[config.mk]
export PLATFORM = ihp-sg13g2
export DESIGN_NAME = vga_pixel_scan
export DESIGN_NICKNAME = d
export VERILOG_FILES = /design/src/rtl/vga_pixel_scan.sv
export SDC_FILE = /design/constraint.sdc
export NUM_CORES = 1
export LEC_CHECK = 0
export BUFFER_PORTS_ARGS = -buffer_cell sg13g2_buf_2
export CORE_ASPECT_RATIO = 1.1
export CORE_MARGIN = 20
export CORE_UTILIZATION = 39
export CTS_CLUSTER_SIZE = 6
export DETAILED_ROUTE_END_ITERATION = 6
export PLACE_DENSITY = 0.59
export SLEW_MARGIN = 30
export SYNTH_ARGS = -nofsm -noshare
export SYNTH_HDL_FRONTEND = slang
export SYNTH_SLANG_ARGS = --single-unit
export TNS_END_PERCENT = 5
[constraint.sdc]
create_clock -name clk -period 2 [get_ports clk]
set_input_delay 0 -clock clk [delete_from_list [all_inputs] [get_ports clk]]
set_output_delay 0 -clock clk [all_outputs]
set_load 0.01 [all_outputs]
[src/rtl/vga_pixel_scan.sv]
// 640x480@60 raster timing, sync/blank and image-RAM address generator, pixel strobe at clk/2.
// Outputs are registered from next-state counters and change together once per pixel (every 2 clk).
// Free-running source with no backpressure; the DAC and RAM consume every pixel unconditionally.
module vga_pixel_scan #(
    parameter int H_ACTIVE = 640,
    parameter int H_FP     = 16,
    parameter int H_SYNC   = 96,
    parameter int H_BP     = 48,
    parameter int V_ACTIVE = 480,
    parameter int V_FP     = 10,
    parameter int V_SYNC   = 2,
    parameter int V_BP     = 33,
    parameter int IMG_W    = 100,
    parameter int IMG_H    = 100,
    parameter int ADDR_W   = 14
) (
    input  logic              clk,
    input  logic              rst_n,
    output logic [9:0]        x,
    output logic [9:0]        y,
    output logic [ADDR_W-1:0] addr,
    output logic              hsync,
    output logic              vsync,
    output logic              blank_n,
    output logic              sync_n,
    output logic              vga_clk,
    output logic              frame_start
);

    localparam int H_TOTAL = H_ACTIVE + H_FP + H_SYNC + H_BP;
    localparam int V_TOTAL = V_ACTIVE + V_FP + V_SYNC + V_BP;

    localparam logic [9:0] H_LAST   = 10'(H_TOTAL - 1);
    localparam logic [9:0] V_LAST   = 10'(V_TOTAL - 1);
    localparam logic [9:0] H_ACT    = 10'(H_ACTIVE);
    localparam logic [9:0] V_ACT    = 10'(V_ACTIVE);
    localparam logic [9:0] HS_FIRST = 10'(H_ACTIVE + H_FP);
    localparam logic [9:0] HS_LAST  = 10'(H_ACTIVE + H_FP + H_SYNC - 1);
    localparam logic [9:0] VS_FIRST = 10'(V_ACTIVE + V_FP);
    localparam logic [9:0] VS_LAST  = 10'(V_ACTIVE + V_FP + V_SYNC - 1);
    localparam logic [9:0] IMG_W_C  = 10'(IMG_W);
    localparam logic [9:0] IMG_H_C  = 10'(IMG_H);
    localparam logic [ADDR_W-1:0] ROW_STEP = ADDR_W'(IMG_W);

    logic              pix_en;
    logic [ADDR_W-1:0] row_base;

    logic              h_last;
    logic              v_last;
    logic [9:0]        h_nxt;
    logic [9:0]        v_nxt;
    logic [ADDR_W-1:0] rb_nxt;
    logic [ADDR_W-1:0] addr_nxt;
    logic              hsync_nxt;
    logic              vsync_nxt;
    logic              blank_nxt;

    always_comb begin
        h_last = (x == H_LAST);
        v_last = (y == V_LAST);
        h_nxt  = h_last ? 10'd0 : x + 10'd1;
        v_nxt  = y;
        rb_nxt = row_base;
        if (h_last) begin
            v_nxt = v_last ? 10'd0 : y + 10'd1;
            // row_base tracks y*IMG_W without a multiplier; it stops once past the image
            if (v_last)
                rb_nxt = '0;
            else if (y < IMG_H_C)
                rb_nxt = row_base + ROW_STEP;
        end
        addr_nxt = '0;
        if ((h_nxt < IMG_W_C) && (v_nxt < IMG_H_C))
            addr_nxt = rb_nxt + ADDR_W'(h_nxt);
        hsync_nxt = !((h_nxt >= HS_FIRST) && (h_nxt <= HS_LAST));
        vsync_nxt = !((v_nxt >= VS_FIRST) && (v_nxt <= VS_LAST));
        blank_nxt = (h_nxt < H_ACT) && (v_nxt < V_ACT);
    end

    always_ff @(posedge clk or negedge rst_n) begin
        if (!rst_n) begin
            pix_en      <= 1'b0;
            x           <= '0;
            y           <= '0;
            row_base    <= '0;
            addr        <= '0;
            hsync       <= 1'b1;
            vsync       <= 1'b1;
            blank_n     <= 1'b1;
            frame_start <= 1'b0;
        end else begin
            pix_en      <= ~pix_en;
            frame_start <= 1'b0;
            if (pix_en) begin
                x           <= h_nxt;
                y           <= v_nxt;
                row_base    <= rb_nxt;
                addr        <= addr_nxt;
                hsync       <= hsync_nxt;
                vsync       <= vsync_nxt;
                blank_n     <= blank_nxt;
                frame_start <= h_last && v_last;
            end
        end
    end

    assign vga_clk = pix_en;
    assign sync_n  = 1'b0;

endmodule

======== After elaboration in Yosys (flattened, before gate mapping) ========
Index checks and enable logic that the tools add are counted.
storage, ports and cells
  flip-flop bits (word level) ............. 53
  input port bits ......................... 2
  logic and storage cells ................. 40
cells by class
  add/sub/neg operators ................... 4
  order comparisons ....................... 9
  equal/unequal tests ..................... 2
  mux-type cells .......................... 8
  bitwise gates (word level) .............. 1
  reductions and logical operators ........ 7
operators by type and width
  operator                                                                        number
  14-bit two-way mux                                                              4
  10-bit by 7-bit less-than comparator with 1-bit output (second input constant)  3
  10-bit two-way mux                                                              3
  10-bit by 1-bit adder with 10-bit output (second input constant)                2
  10-bit == test (second input constant)                                          2
  14-bit by 10-bit adder with 14-bit output                                       1
  14-bit by 7-bit adder with 14-bit output (second input constant)                1
  10-bit >= comparator (second input constant)                                    1
  10-bit by 9-bit >= comparator with 1-bit output (second input constant)         1
  10-bit <= comparator (second input constant)                                    1
  10-bit by 9-bit <= comparator with 1-bit output (second input constant)         1
  10-bit less-than comparator (second input constant)                             1
  10-bit by 9-bit less-than comparator with 1-bit output (second input constant)  1
  1-bit logical AND                                                               5
  1-bit logical NOT                                                               2
  1-bit two-way mux                                                               1
  1-bit inverter                                                                  1

======== Depth between registers and ports, before layout ========
Gate-level depths: netlist (run 1).
  word-level depth ........................ 6
  mapped depth ............................ 15
  mapped depth without buffers ............ 10

======== Least setup slack after synthesis (run 1) ========
No wires, ideal clock.
  kind .................................... reg-to-reg
  from .................................... register x[2]
  to ...................................... register addr[11]
  library setup time ...................... 119 ps
  arrival ................................. 1870 ps
  required time ........................... 1881 ps
  path slack .............................. 11 ps
  cell stages (with the launch flop) ...... 15
  buffers on the path ..................... 4
  period minus slack after synthesis ...... 1989 ps
  cell sequence ........................... dfrbpq_1 buf_8 and4_1 buf_8 nand3_1 buf_4 nor4_2 xnor2_1 nand2b_1 a22oi_1 a21o_1 buf_4 a21o_2 or4_1 nand3_1
on the way
  word-level cells in the longest chain between the ends .. 5
  elaborated cells between the ends (all ways) .. 10
RTL lines
  element                                                                            line  text
  start, declared                                                                    19    output logic [9:0] x,
  start signal, assigned                                                             95    x <= h_nxt;
  branches (longest 4 deep; another with 14-bit by 10-bit adder with 14-bit output)  n/a
  14-bit two-way mux (*)                                                             73    if ((h_nxt < IMG_W_C) && (v_nxt < IMG_H_C))
  end signal, assigned                                                               98    addr <= addr_nxt;
  end, declared                                                                      21    output logic [ADDR_W-1:0] addr,
Mark *: on every way between the ends.
A chain may end at the register's enable or synchronous reset.

======== Final worst setup path (run 1) ========
  from .................................... register x[1]
  to ...................................... register addr[12]
Same word-level chain as after synthesis.

==> results.txt, run 1 <==
----------------------------------------------------
[Outcome]
  Status ... completed

[Synthesis]
  Synth Instances ... between 400 and 500
  Synth Register Bits ... 53
  Netlist area before placement ... ~0.0066 mm²
  Main flop type after synthesis ... dfrbpq_1
  Seq/Total Area, Yosys ... 0.393
  Number of nets produced by synthesis ... approximately 450
  Number of warnings printed during yosys synthesis ... 1
  Mean instance size in the synthesized netlist ... 14.8 µm²
  Number of distinct standard cells referenced by the synthesized netlist ... 36

[Final layout]
  Area used by multi-input combinational logic ... ~0.0035 mm²
  Commonest cells after routing, fill and taps aside ... buf_1, dfrbpq_1, nand2_1
  Area added between synthesis and finish ... 12.7%
  Share of layout cells above drive strength 1 ... 0.153
  Most common library cell in the layout ignoring fill and taps ... buf_1
  Layout Nets ... roughly 550
  Register Area ... around 0.0026 mm²
  Final instance area ... 0.00745 mm²
  Post-layout util ... 0.454
  Layout filler cell count ... between 1000 and 1500
  Final antenna diode count ... 0

[Critical path]
  CP max stage cell ... and4_2
  Critical Path, Cell by Cell ... and4_2 > nand3_1 > buf_2 > nor4_2 > xnor2_1 > or2_1 > a21oi_2 > a21o_2 > a22oi_1 > buf_1 > nand3_1 > nand3_1
  Category of the worst setup path launch point ... flop
  Endpoint type of the worst setup path ... flop
  Largest incremental delay on the critical path ... 0.21 ns
  Critical path fanouts, max ... 6
  Arr. time, crit path ... about 2.1 ns
  WP data required ... 2.12 ns
  Critical path's most frequent cell ... nand3_1
  Worst Path Class, Setup ... reg2reg

[STA]
  Final count of pins violating max slew ... 0
  Post-route clock skew ... 0.0113 ns
  Pins over their fanout limit ... 0
  Tightest slew margin relative to the limit ... 0.819
  Period utilization ... 0.972
  Top achievable clock speed ... 0.514 GHz
  Number of hold violations in the final report ... 0
  Worst-margin pin slew ... approximately 0.45 ns
  Crit path time final ... approximately 1.9 ns
  Final setup margin ... ~0.055 ns
  Final setup violation count ... 0
  Final Hold Slack ... ~0.3 ns
  Unrepaired setup endpoints after global routing ... true

[Floorplanning]
  Effective utilization at floorplan ... 0.403
  Standard-cell row count ... 35
  TAP cells ... 0
  Count of pins on the block boundary ... 42
  Core area ... about 0.016 mm²
  Floorplan die area ... 0.0290 mm²
  Height of the chip ... about 180 µm
  Die Width ... approximately 160 µm

[Detailed routing]
  Detail Route Antenna Nets ... 0
  Count of TritonRoute iterations in the first routing pass ... 4
  Routed wire length on Metal3 ... ~6000 µm
  1st-iter DRT viols ... around 160
  Metal4 wire length ... roughly 400 µm
  DRC violation count after routing ... 0
  Via count normalized by instance count ... a little over 6
  Via count ... 3366
  Routed length on Metal2 ... between 7000 and 8000 µm
  Wirelength per Cell ... 24.9 µm
  Sum of routed wire length over all layers ... 13600 µm

[Placed design]
  Half-perimeter wire length after placement ... between 10000 and 15000 µm
  Area post-placement ... 0.00707 mm²
  Number of input and output port buffers inserted ... 40
  GPL Wtd Cong ... 0.483
  Worst Setup Slack post-DPL ... approximately 0.044 ns

[Clock network]
  CTS Root Buffer Type ... buf_4
  Clk buf depth ... 2
  Total clock sinks ... 53
  CTS tree ... built
  Clock buffer count from CTS ... 9
  Clock-pin slew reported for the worst setup and hold paths after clock tree synthesis ... 0.05 ns
  H-tree Lvls ... 3
  Worst skew pair latency ... 0.24 ns

[Pwr]
  Areal power density over the cells ... approximately 250 mW/mm²
  Static Leakage ... 584 nW
  Post-route total power ... roughly 0.0018 W
  Maximum VDD drop ... approximately 3.1 mV

[Global routing]
  Vias in the first global route ... 3403
  Global-route wire length before repair ... 21600 µm
  Largest net degree at the start of global routing ... 9
  Aggregate global-route resource usage ... 0.0640
  Number of antenna violations at the first check in global routing ... 0
  Remaining global-route overflow ... 0

[Job]
  Count of max-cap constraint violations ... 0

[Min path]
  Worst hold-check path type ... reg2reg

----------------------------------------------------
-- report_power, final --
| group | switching [W] | internal (W) | total (W) |
|---|---|---|---|
| sequential | 0 | 0.00141 | 0.00141 |
| clock | 0.000239 | 0.000171 | 0.000410 |
| combinational | 0.0000149 | 0.00000383 | 0.0000188 |
-- final timing paths --
| kind | start | endpoint | slack, ns | cells past startpoint |
|---|---|---|---|---|
| max | x[1] | addr[12] | 0.06 | 12 |
| min | addr[1] | addr[1] | 0.29 | 2 |
| max reg2reg | x[1] | addr[12] | 0.06 | 12 |
| min reg2reg | addr[1] | addr[1] | 0.29 | 2 |
| max in group asynchronous | rst_n | addr[13] | 1.10 | 4 |
| min in group asynchronous | rst_n | x[9] | 0.34 | 2 |
-- registers in the layout, summed over array words and instances (netlist names) --
signal / flops
vga_clk: 1
vsync: 1
blank_n: 1
row_base: 14
addr: 14
x: 10
hsync: 1
y: 10
frame_start: 1
-- cells by family (layout without fill, tap and decap cells) --
| kind of cell | count (synthesis) | after routing | synth area share |
|---|---|---|---|
| DFF | 53 | 53 | 0.393 |
| buffers and inverters | 59 | 156 | 0.0775 |
| muxes | 11 | 11 | 0.0302 |
| and+or+nand+nor | 196 | 196 | 0.277 |
| xor gates and xnor gates | 42 | 42 | 0.0923 |
| AOI/OAI and AO/OA | 85 | 85 | 0.129 |
| other | 1 | 1 | 0.00110 |
-- cell usage after synthesis, types with 6 or more instances --
cell	count	area [µm²]
nor2b_1	8	72.6
nand4_1	10	109
nand3_1	24	218
buf_1	20	145
mux2_1	11	200
dfrbpq_1	53	2600
a22oi_1	9	97.6
o21ai_1	44	399
nor3_1	13	118
and2_1	19	172
xnor2_1	32	464
xor2_1	10	145
nand2_1	51	370
nor2_1	24	174
a21oi_1	18	163
buf_2	10	90.7
inv_1	20	109
or2_1	10	90.7
nor4_1	6	65.3
a221oi_1	7	102
-- worst max-delay path, delay by kind of cell, from the launching register on --
kind	cells	cell delay, ns
buffers and inverters	2	0.24
AO/OA/AOI/OAI	3	0.44
AND/OR/NAND/NOR	6	0.78
XOR/XNOR	1	0.17
flip-flops	1	0.19
-- cell type report --
type	instances	area share
inverters	20	0.0146
clock inverters	3	0.00219
tie cells	1	0.000975
clock buffers	9	0.0175
flip-flops and latches	53	0.349
multi-input cells	334	0.475
repair buffers	124	0.141
-- per-stage QoR --
step / TNS, ns / std cells
final: 0 / 544
after global routing: -0.234 / 544
after CTS: 0 / 527
after detailed placement: 0 / 514
after global placement: 0 / 514
after floorplan: 0 / 447
-- routing by layer --
layer | track usage | share of wire
Metal2 | 0.158 | 0.53
Metal3 | 0.103 | 0.44
Metal4 | 0.00140 | 0.030
Metal5 | 0 | 0
-- repair_timing --
action,CTS,global route
endpoints found under the setup margin,0,12
hold buffers,1,0
gates resized for setup,0,18
hold endpoints to repair,3,0
setup buffers,0,17
Note: power is estimated with default switching activity, not from simulation.
==> run 2, diff against run 1 <==
--- a/config.mk
+++ b/config.mk
@@ -5,8 +5,8 @@
 export SDC_FILE = /design/constraint.sdc
 export NUM_CORES = 1
 export LEC_CHECK = 0
-export BUFFER_PORTS_ARGS = -buffer_cell sg13g2_buf_2
-export CORE_ASPECT_RATIO = 1.1
+export ABC_CLOCK_PERIOD_IN_PS = 2000
+export BUFFER_PORTS_ARGS = -buffer_cell sg13g2_buf_1
 export CORE_MARGIN = 20
 export CORE_UTILIZATION = 39
 export CTS_CLUSTER_SIZE = 6
==> run 2 against run 1 <==
Net effect: utilization increased by 0.31 points; sequential power about the same; clock-buffer cell count unchanged; total power decreased by 0.17%; fmax increased by 0.82%; final area decreased by 0.66%; sequential cell count unchanged; global-route usage increased by 0.059 points; first-iteration DRC count decreased by 22%; via count decreased by 0.12%; clock power about the same; highest routed layer is now Metal5.
==> results.txt, run 2 (same netlist as run 1, synthesis figures left out) <==
----------------------------------------------------
[STA]
  Final setup violation count ... 0 (unchanged)
  Top achievable clock speed ... 0.518 GHz (was 0.514 GHz)
  Number of hold violations in the final report ... 0 (unchanged)
  Post-route clock skew ... 0.0101 ns (was 0.0113 ns)
  Final count of pins violating max slew ... 0 (unchanged)
  Crit path time final ... 1.93 ns (was 1.94 ns)
  Period utilization ... 0.964 (was 0.972)
  Unrepaired setup endpoints after global routing ... true (unchanged)
  Worst-margin pin slew ... 0.412 ns (was 0.455 ns)
  Pins over their fanout limit ... 0 (unchanged)
  Tightest slew margin relative to the limit ... 0.836 (was 0.819)
  Final Hold Slack ... 0.0700 ns (was 0.293 ns)

[Final layout]
  Final antenna diode count ... 0 (unchanged)
  Share of layout cells above drive strength 1 ... 0.0835 (was 0.153)
  Layout Nets ... 552 (was 545)
  Final instance area ... 0.00740 mm² (was 0.00745 mm²)
  Area added between synthesis and finish ... 12.0% (was 12.7%)
  Most common library cell in the layout ignoring fill and taps ... buf_1 (unchanged)
  Largest registers ranked by flip-flop count ... addr: 14 flops, row_base: 14 flops (unchanged)
  Commonest cells after routing, fill and taps aside ... buf_1, dfrbpq_1, nand2_1 (unchanged)

[Clock network]
  Clock buffer count from CTS ... 9 (unchanged)
  H-tree Lvls ... 3 (unchanged)
  Worst skew pair latency ... 0.24 ns (about the same)
  CTS tree ... built (unchanged)
  CTS Hold Bufs ... 0 (was 1)
  Clk buf depth ... 2 (unchanged)
  CTS Root Buffer Type ... buf_4 (unchanged)
  Total clock sinks ... 53 (unchanged)
  Clock-pin slew reported for the worst setup and hold paths after clock tree synthesis ... 0.06 ns (was 0.05 ns)

[Detailed routing]
  DRC violation count after routing ... 0 (unchanged)
  Sum of routed wire length over all layers ... 13400 µm (was 13600 µm)
  Wirelength per Cell ... 24.3 µm (was 24.9 µm)
  Count of TritonRoute iterations in the first routing pass ... 4 (unchanged)
  1st-iter DRT viols ... 121 (was 155)
  Via count ... 3362 (was 3366)
  Detail Route Antenna Nets ... 0 (unchanged)
  Via count normalized by instance count ... 6.10 (was 6.19)

[Critical path]
  Endpoint type of the worst setup path ... flop (unchanged)
  Cell type group with the largest total delay on the critical path ... simple AND/OR/NAND/NOR gates (unchanged)
  WP data required ... 2.12 ns (about the same)
  Critical path fanouts, max ... 7 (was 6)
  Worst Path Class, Setup ... reg2reg (unchanged)
  Count of buffering cells on the critical path with inverters included ... 1 (was 2)
  Category of the worst setup path launch point ... flop (unchanged)
  Critical Path, Cell by Cell ... nor2_1 > nand4_1 > or3_2 > and4_1 > or3_1 > a21oi_2 > a21oi_2 > o21ai_1 > buf_1 > o21ai_1 > nand4_1 (was and4_2 > nand3_1 > buf_2 > nor4_2 > xnor2_1 > or2_1 > a21oi_2 > a21o_2 > a22oi_1 > buf_1 > nand3_1 > nand3_1)
  CP max stage cell ... or3_2 (was and4_2)
  Arr. time, crit path ... 2.05 ns (was 2.07 ns)
  Largest incremental delay on the critical path ... 0.28 ns (was 0.21 ns)

[Placed design]
  Number of input and output port buffers inserted ... 40 (unchanged)
  Half-perimeter wire length after placement ... 10600 µm (was 10700 µm)
  GPL Wtd Cong ... 0.497 (was 0.483)
  Area post-placement ... 0.00700 mm² (was 0.00707 mm²)

[Global routing]
  Aggregate global-route resource usage ... 0.0646 (was 0.0640)
  Global-route wire length before repair ... 21300 µm (was 21600 µm)
  Number of antenna violations at the first check in global routing ... 0 (unchanged)
  Remaining global-route overflow ... 0 (unchanged)
  Largest net degree at the start of global routing ... 9 (unchanged)
  Vias in the first global route ... 3326 (was 3403)

[Floorplanning]
  Height of the chip ... 170 µm (was 177 µm)
  Floorplan die area ... 0.0290 mm² (about the same)
  Core area ... 0.0162 mm² (was 0.0164 mm²)
  Standard-cell row count ... 33 (was 35)
  TAP cells ... 0 (unchanged)
  Die Width ... 170 µm (was 164 µm)
  Count of pins on the block boundary ... 42 (unchanged)
  Effective utilization at floorplan ... 0.409 (was 0.403)

[Min path]
  Worst hold-check path type ... in2async (was reg2reg)

[Pwr]
  Static Leakage ... 563 nW (was 584 nW)
  Maximum VDD drop ... 2.80 mV (was 3.13 mV)
  Areal power density over the cells ... 248 mW/mm² (was 247 mW/mm²)

[Job]
  Count of max-cap constraint violations ... 0 (unchanged)

[Outcome]
  Status ... completed (unchanged)

----------------------------------------------------
==> run 2: cell count changes in the layout (fill, tap and decap cells not counted), moves of 2 or more <==
cell,delta
buf_1,+49
nor2_1,-2
nor2_2,+2
buf_2,-40
buf_8,-2
==> run 2: worst paths after layout <==
path                              start  endpoint  slack (ns)  cells past startpoint
worst max-delay path               y[7]  addr[13]        0.07                     11
worst min register to register  addr[2]   addr[2]        0.29                      2
worst max register to register     y[7]  addr[13]        0.07                     11
max in group asynchronous         rst_n      y[2]        1.39                      3
min in group clk                addr[2]   addr[2]        0.29                      2
worst min-delay path              rst_n   vga_clk        0.07                      1
==> run 2: repair_timing <==
| item | CTS | global route |
|---|---|---|
| setup buffers | 2 | 21 |
| pin swaps | 2 | 23 |
| gates resized for setup | 1 | 21 |
| endpoints found under the setup margin | 1 | 14 |
==> run 2: worst register-to-register path: cells and delay by family (launching register included) <==
family | cells | stage delay [ns]
AOI/OAI and AO/OA | 4 | 0.51
DFF | 1 | 0.24
buffers and inverters | 1 | 0.12
and+or+nand+nor | 6 | 0.95
==> run 2: power breakdown <==
group          switching (W)  total (W)  internal (W)
clock               0.000236   0.000407      0.000171
combinational      0.0000152  0.0000182    0.00000291
sequential                 0    0.00141       0.00141
==> run 2: routing by layer <==
metal / global-route usage / wire (µm) / up-vias
Metal1: - / - / 1778
Metal2: 0.164 / 6980 / 1496
Metal3: 0.102 / 5880 / 86
Metal4: 0 / 505 / 2
Metal5: 0 / 7 / -
==> run 2: area by class of cell <==
class | count | area, µm²
clock buffer | 9 | 131
fill | 1050 | 8770
sequential | 53 | 2600
clock inverter | 3 | 16.3
multi-input combinational | 334 | 3540
inverter | 20 | 109
timing repair buffer | 131 | 994
tie | 1 | 7.26
==> run 2: through the flow <==
step	power (W)	setup TNS, ns	worst slack, ns	utilization	std cells
2_1_floorplan	0.00144	0	0.0109	-	447
3_3_place_gp	0.00145	0	0.0304	0.433	516
3_5_place_dp	0.00145	-0.0164	-0.0164	0.433	516
4_1_cts	0.00185	0	0.00872	0.444	530
5_1_grt	0.00189	-0.212	-0.0497	0.458	551
6_report	0.00184	0	0.0713	0.458	551
==> run 3, diff against run 2 <==
--- a/config.mk
+++ b/config.mk
@@ -7,6 +7,7 @@
 export LEC_CHECK = 0
 export ABC_CLOCK_PERIOD_IN_PS = 2000
 export BUFFER_PORTS_ARGS = -buffer_cell sg13g2_buf_1
+export CORE_ASPECT_RATIO = 0.7
 export CORE_MARGIN = 20
 export CORE_UTILIZATION = 39
 export CTS_CLUSTER_SIZE = 6
==> run 3 against run 2 <==
Net effect: routed wire length is 4.5% higher; clock skew down 0.0035 ns; global-route usage is essentially flat; clock power grew 48%; critical path depth unchanged; sequential power barely moved; fmax decreased by 1.7%; first-iteration DRC count is 54% higher; via count is 0.54% higher.
==> results.txt, run 3 (same netlist as run 1, synthesis figures left out) <==
----------------------------------------------------
[Outcome]
  Status ... completed (unchanged)

[Floorplanning]
  Floorplan die area ... 0.0291 mm² (was 0.0290 mm²)
  Die Width ... 196 µm (was 170 µm)
  TAP cells ... 0 (unchanged)
  Height of the chip ... 149 µm (was 170 µm)
  Core area ... 0.0164 mm² (was 0.0162 mm²)
  Effective utilization at floorplan ... 0.403 (was 0.409)
  Standard-cell row count ... 28 (was 33)
  Count of pins on the block boundary ... 42 (unchanged)

[Critical path]
  Worst Path Class, Setup ... reg2reg (unchanged)
  WP data required ... 2.06 ns (was 2.12 ns)
  Critical Path, Cell by Cell ... and4_2 > nand3_1 > buf_2 > nor4_2 > xnor2_1 > o21ai_1 > nor2b_2 > a21o_2 > a21o_2 > or4_1 > nand3_1 (was nor2_1 > nand4_1 > or3_2 > and4_1 > or3_1 > a21oi_2 > a21oi_2 > o21ai_1 > buf_1 > o21ai_1 > nand4_1)
  Category of the worst setup path launch point ... flop (unchanged)
  Destination of the worst register-to-register timing path ... addr[11] (was addr[13])
  Capture point of the critical path ... addr[11] (was addr[13])
  CP max stage cell ... nor4_2 (was or3_2)
  Largest incremental delay on the critical path ... 0.22 ns (was 0.28 ns)
  Setup slack of the most critical reg-to-reg path ... 0.04 ns (was 0.07 ns)
  R2R cell count ... 11 (unchanged)
  Arr. time, crit path ... 2.03 ns (was 2.05 ns)
  R2R Path Start ... x[2] (was y[7])
  Critical path fanouts, max ... 5 (was 7)
  Critical path origin ... x[2] (was y[7])
  Endpoint type of the worst setup path ... flop (unchanged)

[Global routing]
  Number of antenna violations at the first check in global routing ... 0 (unchanged)
  Global-route wire length before repair ... 21700 µm (was 21300 µm)
  Aggregate global-route resource usage ... 0.0651 (was 0.0646)
  Largest net degree at the start of global routing ... 9 (unchanged)
  Remaining global-route overflow ... 0 (unchanged)
  Vias in the first global route ... 3494 (was 3326)

[Clock network]
  Clk buf depth ... 2 (unchanged)
  H-tree Lvls ... 3 (unchanged)
  Clock-pin slew reported for the worst setup and hold paths after clock tree synthesis ... 0.03 ns (was 0.06 ns)
  Clock buffer count from CTS ... 9 (unchanged)
  Worst skew pair latency ... 0.18 ns (was 0.24 ns)
  CTS tree ... built (unchanged)
  CTS Root Buffer Type ... buf_8 (was buf_4)
  CTS Hold Bufs ... 0 (unchanged)
  Total clock sinks ... 53 (unchanged)

[Detailed routing]
  Routed length on Metal2 ... 6370 µm (was 6980 µm)
  Metal4 wire length ... 403 µm (was 505 µm)
  Routed wire length on Metal3 ... 7190 µm (was 5880 µm)
  Via count normalized by instance count ... 6.29 (was 6.10)
  Count of TritonRoute iterations in the first routing pass ... 5 (was 4)
  Detail Route Antenna Nets ... 0 (unchanged)
  Wirelength per Cell ... 26.0 µm (was 24.3 µm)
  DRC violation count after routing ... 0 (unchanged)
  Via count ... 3380 (was 3362)
  1st-iter DRT viols ... 186 (was 121)
  Sum of routed wire length over all layers ... 14000 µm (was 13400 µm)

[Job]
  Count of max-cap constraint violations ... 0 (unchanged)

[STA]
  Worst-margin pin slew ... 0.402 ns (was 0.412 ns)
  Final setup violation count ... 0 (unchanged)
  Sum of negative setup slack ... 0 ns (unchanged)
  Number of hold violations in the final report ... 0 (unchanged)
  Final count of pins violating max slew ... 0 (unchanged)
  Unrepaired setup endpoints after global routing ... true (unchanged)
  Period utilization ... 0.981 (was 0.964)
  Final setup margin ... 0.0382 ns (was 0.0713 ns)
  Crit path time final ... 1.96 ns (was 1.93 ns)
  Post-route clock skew ... 0.00659 ns (was 0.0101 ns)
  Top achievable clock speed ... 0.510 GHz (was 0.518 GHz)
  Tightest slew margin relative to the limit ... 0.840 (was 0.836)
  Pins over their fanout limit ... 0 (unchanged)

[Final layout]
  Post-layout util ... 0.448 (was 0.458)
  Share of layout cells above drive strength 1 ... 0.0782 (was 0.0835)
  Commonest cells after routing, fill and taps aside ... buf_1, dfrbpq_1, nand2_1 (unchanged)
  Largest registers ranked by flip-flop count ... addr: 14 flops, row_base: 14 flops (unchanged)
  Area added between synthesis and finish ... 11.3% (was 12.0%)
  Final antenna diode count ... 0 (unchanged)
  Layout filler cell count ... 1048 (was 1050)
  Layout Nets ... 538 (was 552)
  Most common library cell in the layout ignoring fill and taps ... buf_1 (unchanged)

[Pwr]
  Static Leakage ... 590 nW (was 563 nW)
  Areal power density over the cells ... 277 mW/mm² (was 248 mW/mm²)
  Maximum VDD drop ... 7.12 mV (was 2.80 mV)

[Placed design]
  GPL Wtd Cong ... 0.506 (was 0.497)
  Half-perimeter wire length after placement ... 10900 µm (was 10600 µm)
  Number of input and output port buffers inserted ... 40 (unchanged)
  Worst Setup Slack post-DPL ... 0.0354 ns (was -0.0164 ns)

[Min path]
  Worst hold-check path type ... in2async (unchanged)

----------------------------------------------------
## run 3: report_power, final
group / internal [W] / switching, W
logic: 0.00000264 / 0.0000156
registers: 0.00142 / 0
clock network: 0.000336 / 0.000264
## run 3: area by class of cell
cell class                      count  area [µm²]  share of cell area
Clock buffer                        9         212              0.0289
Clock inverter                      3        16.3             0.00222
Inverter                           20         109              0.0148
Multi-Input combinational cell    334        3540               0.481
Sequential cell                    53        2600               0.353
Tie cell                            1        7.26            0.000987
Timing Repair Buffer              117         873               0.119
## run 3: critical path: cells and delay by family, from the launching register on
| family | cells | cell delay (ns) |
|---|---|---|
| AND/OR/NAND/NOR | 6 | 0.89 |
| flip-flops | 1 | 0.18 |
| buffers and inverters | 1 | 0.16 |
| XOR/XNOR | 1 | 0.16 |
| AO/OA/AOI/OAI | 3 | 0.47 |
## run 3: what timing repair did
| item | in CTS | in global routing |
|---|---|---|
| endpoints found under the setup margin | 0 | 15 |
| resized for setup | 0 | 16 |
| setup buffers | 0 | 9 |
## run 3: how the worst min path moves through the flow
stage / endpoint
6_report: hsync
5_1_grt: y[7]
4_1_cts: hsync
3_5_place_dp: frame_start
3_3_place_gp: frame_start
2_1_floorplan: addr[0]
## run 3: per-stage QoR
step	hold slack (ns)	instance area, µm²	cells	power, W
finish	0.156	7350	537	0.00204
global route	0.168	7350	537	0.00210
CTS	0.169	7240	529	0.00206
detailed placement	0.239	7010	517	0.00145
global placement	0.240	7010	517	0.00145
floorplan	0.0970	6610	447	0.00144
## run 3: routing by layer
metal,track usage,share of wire
Metal5,0,0
Metal4,0,0.029
Metal3,0.123,0.51
Metal2,0.138,0.46
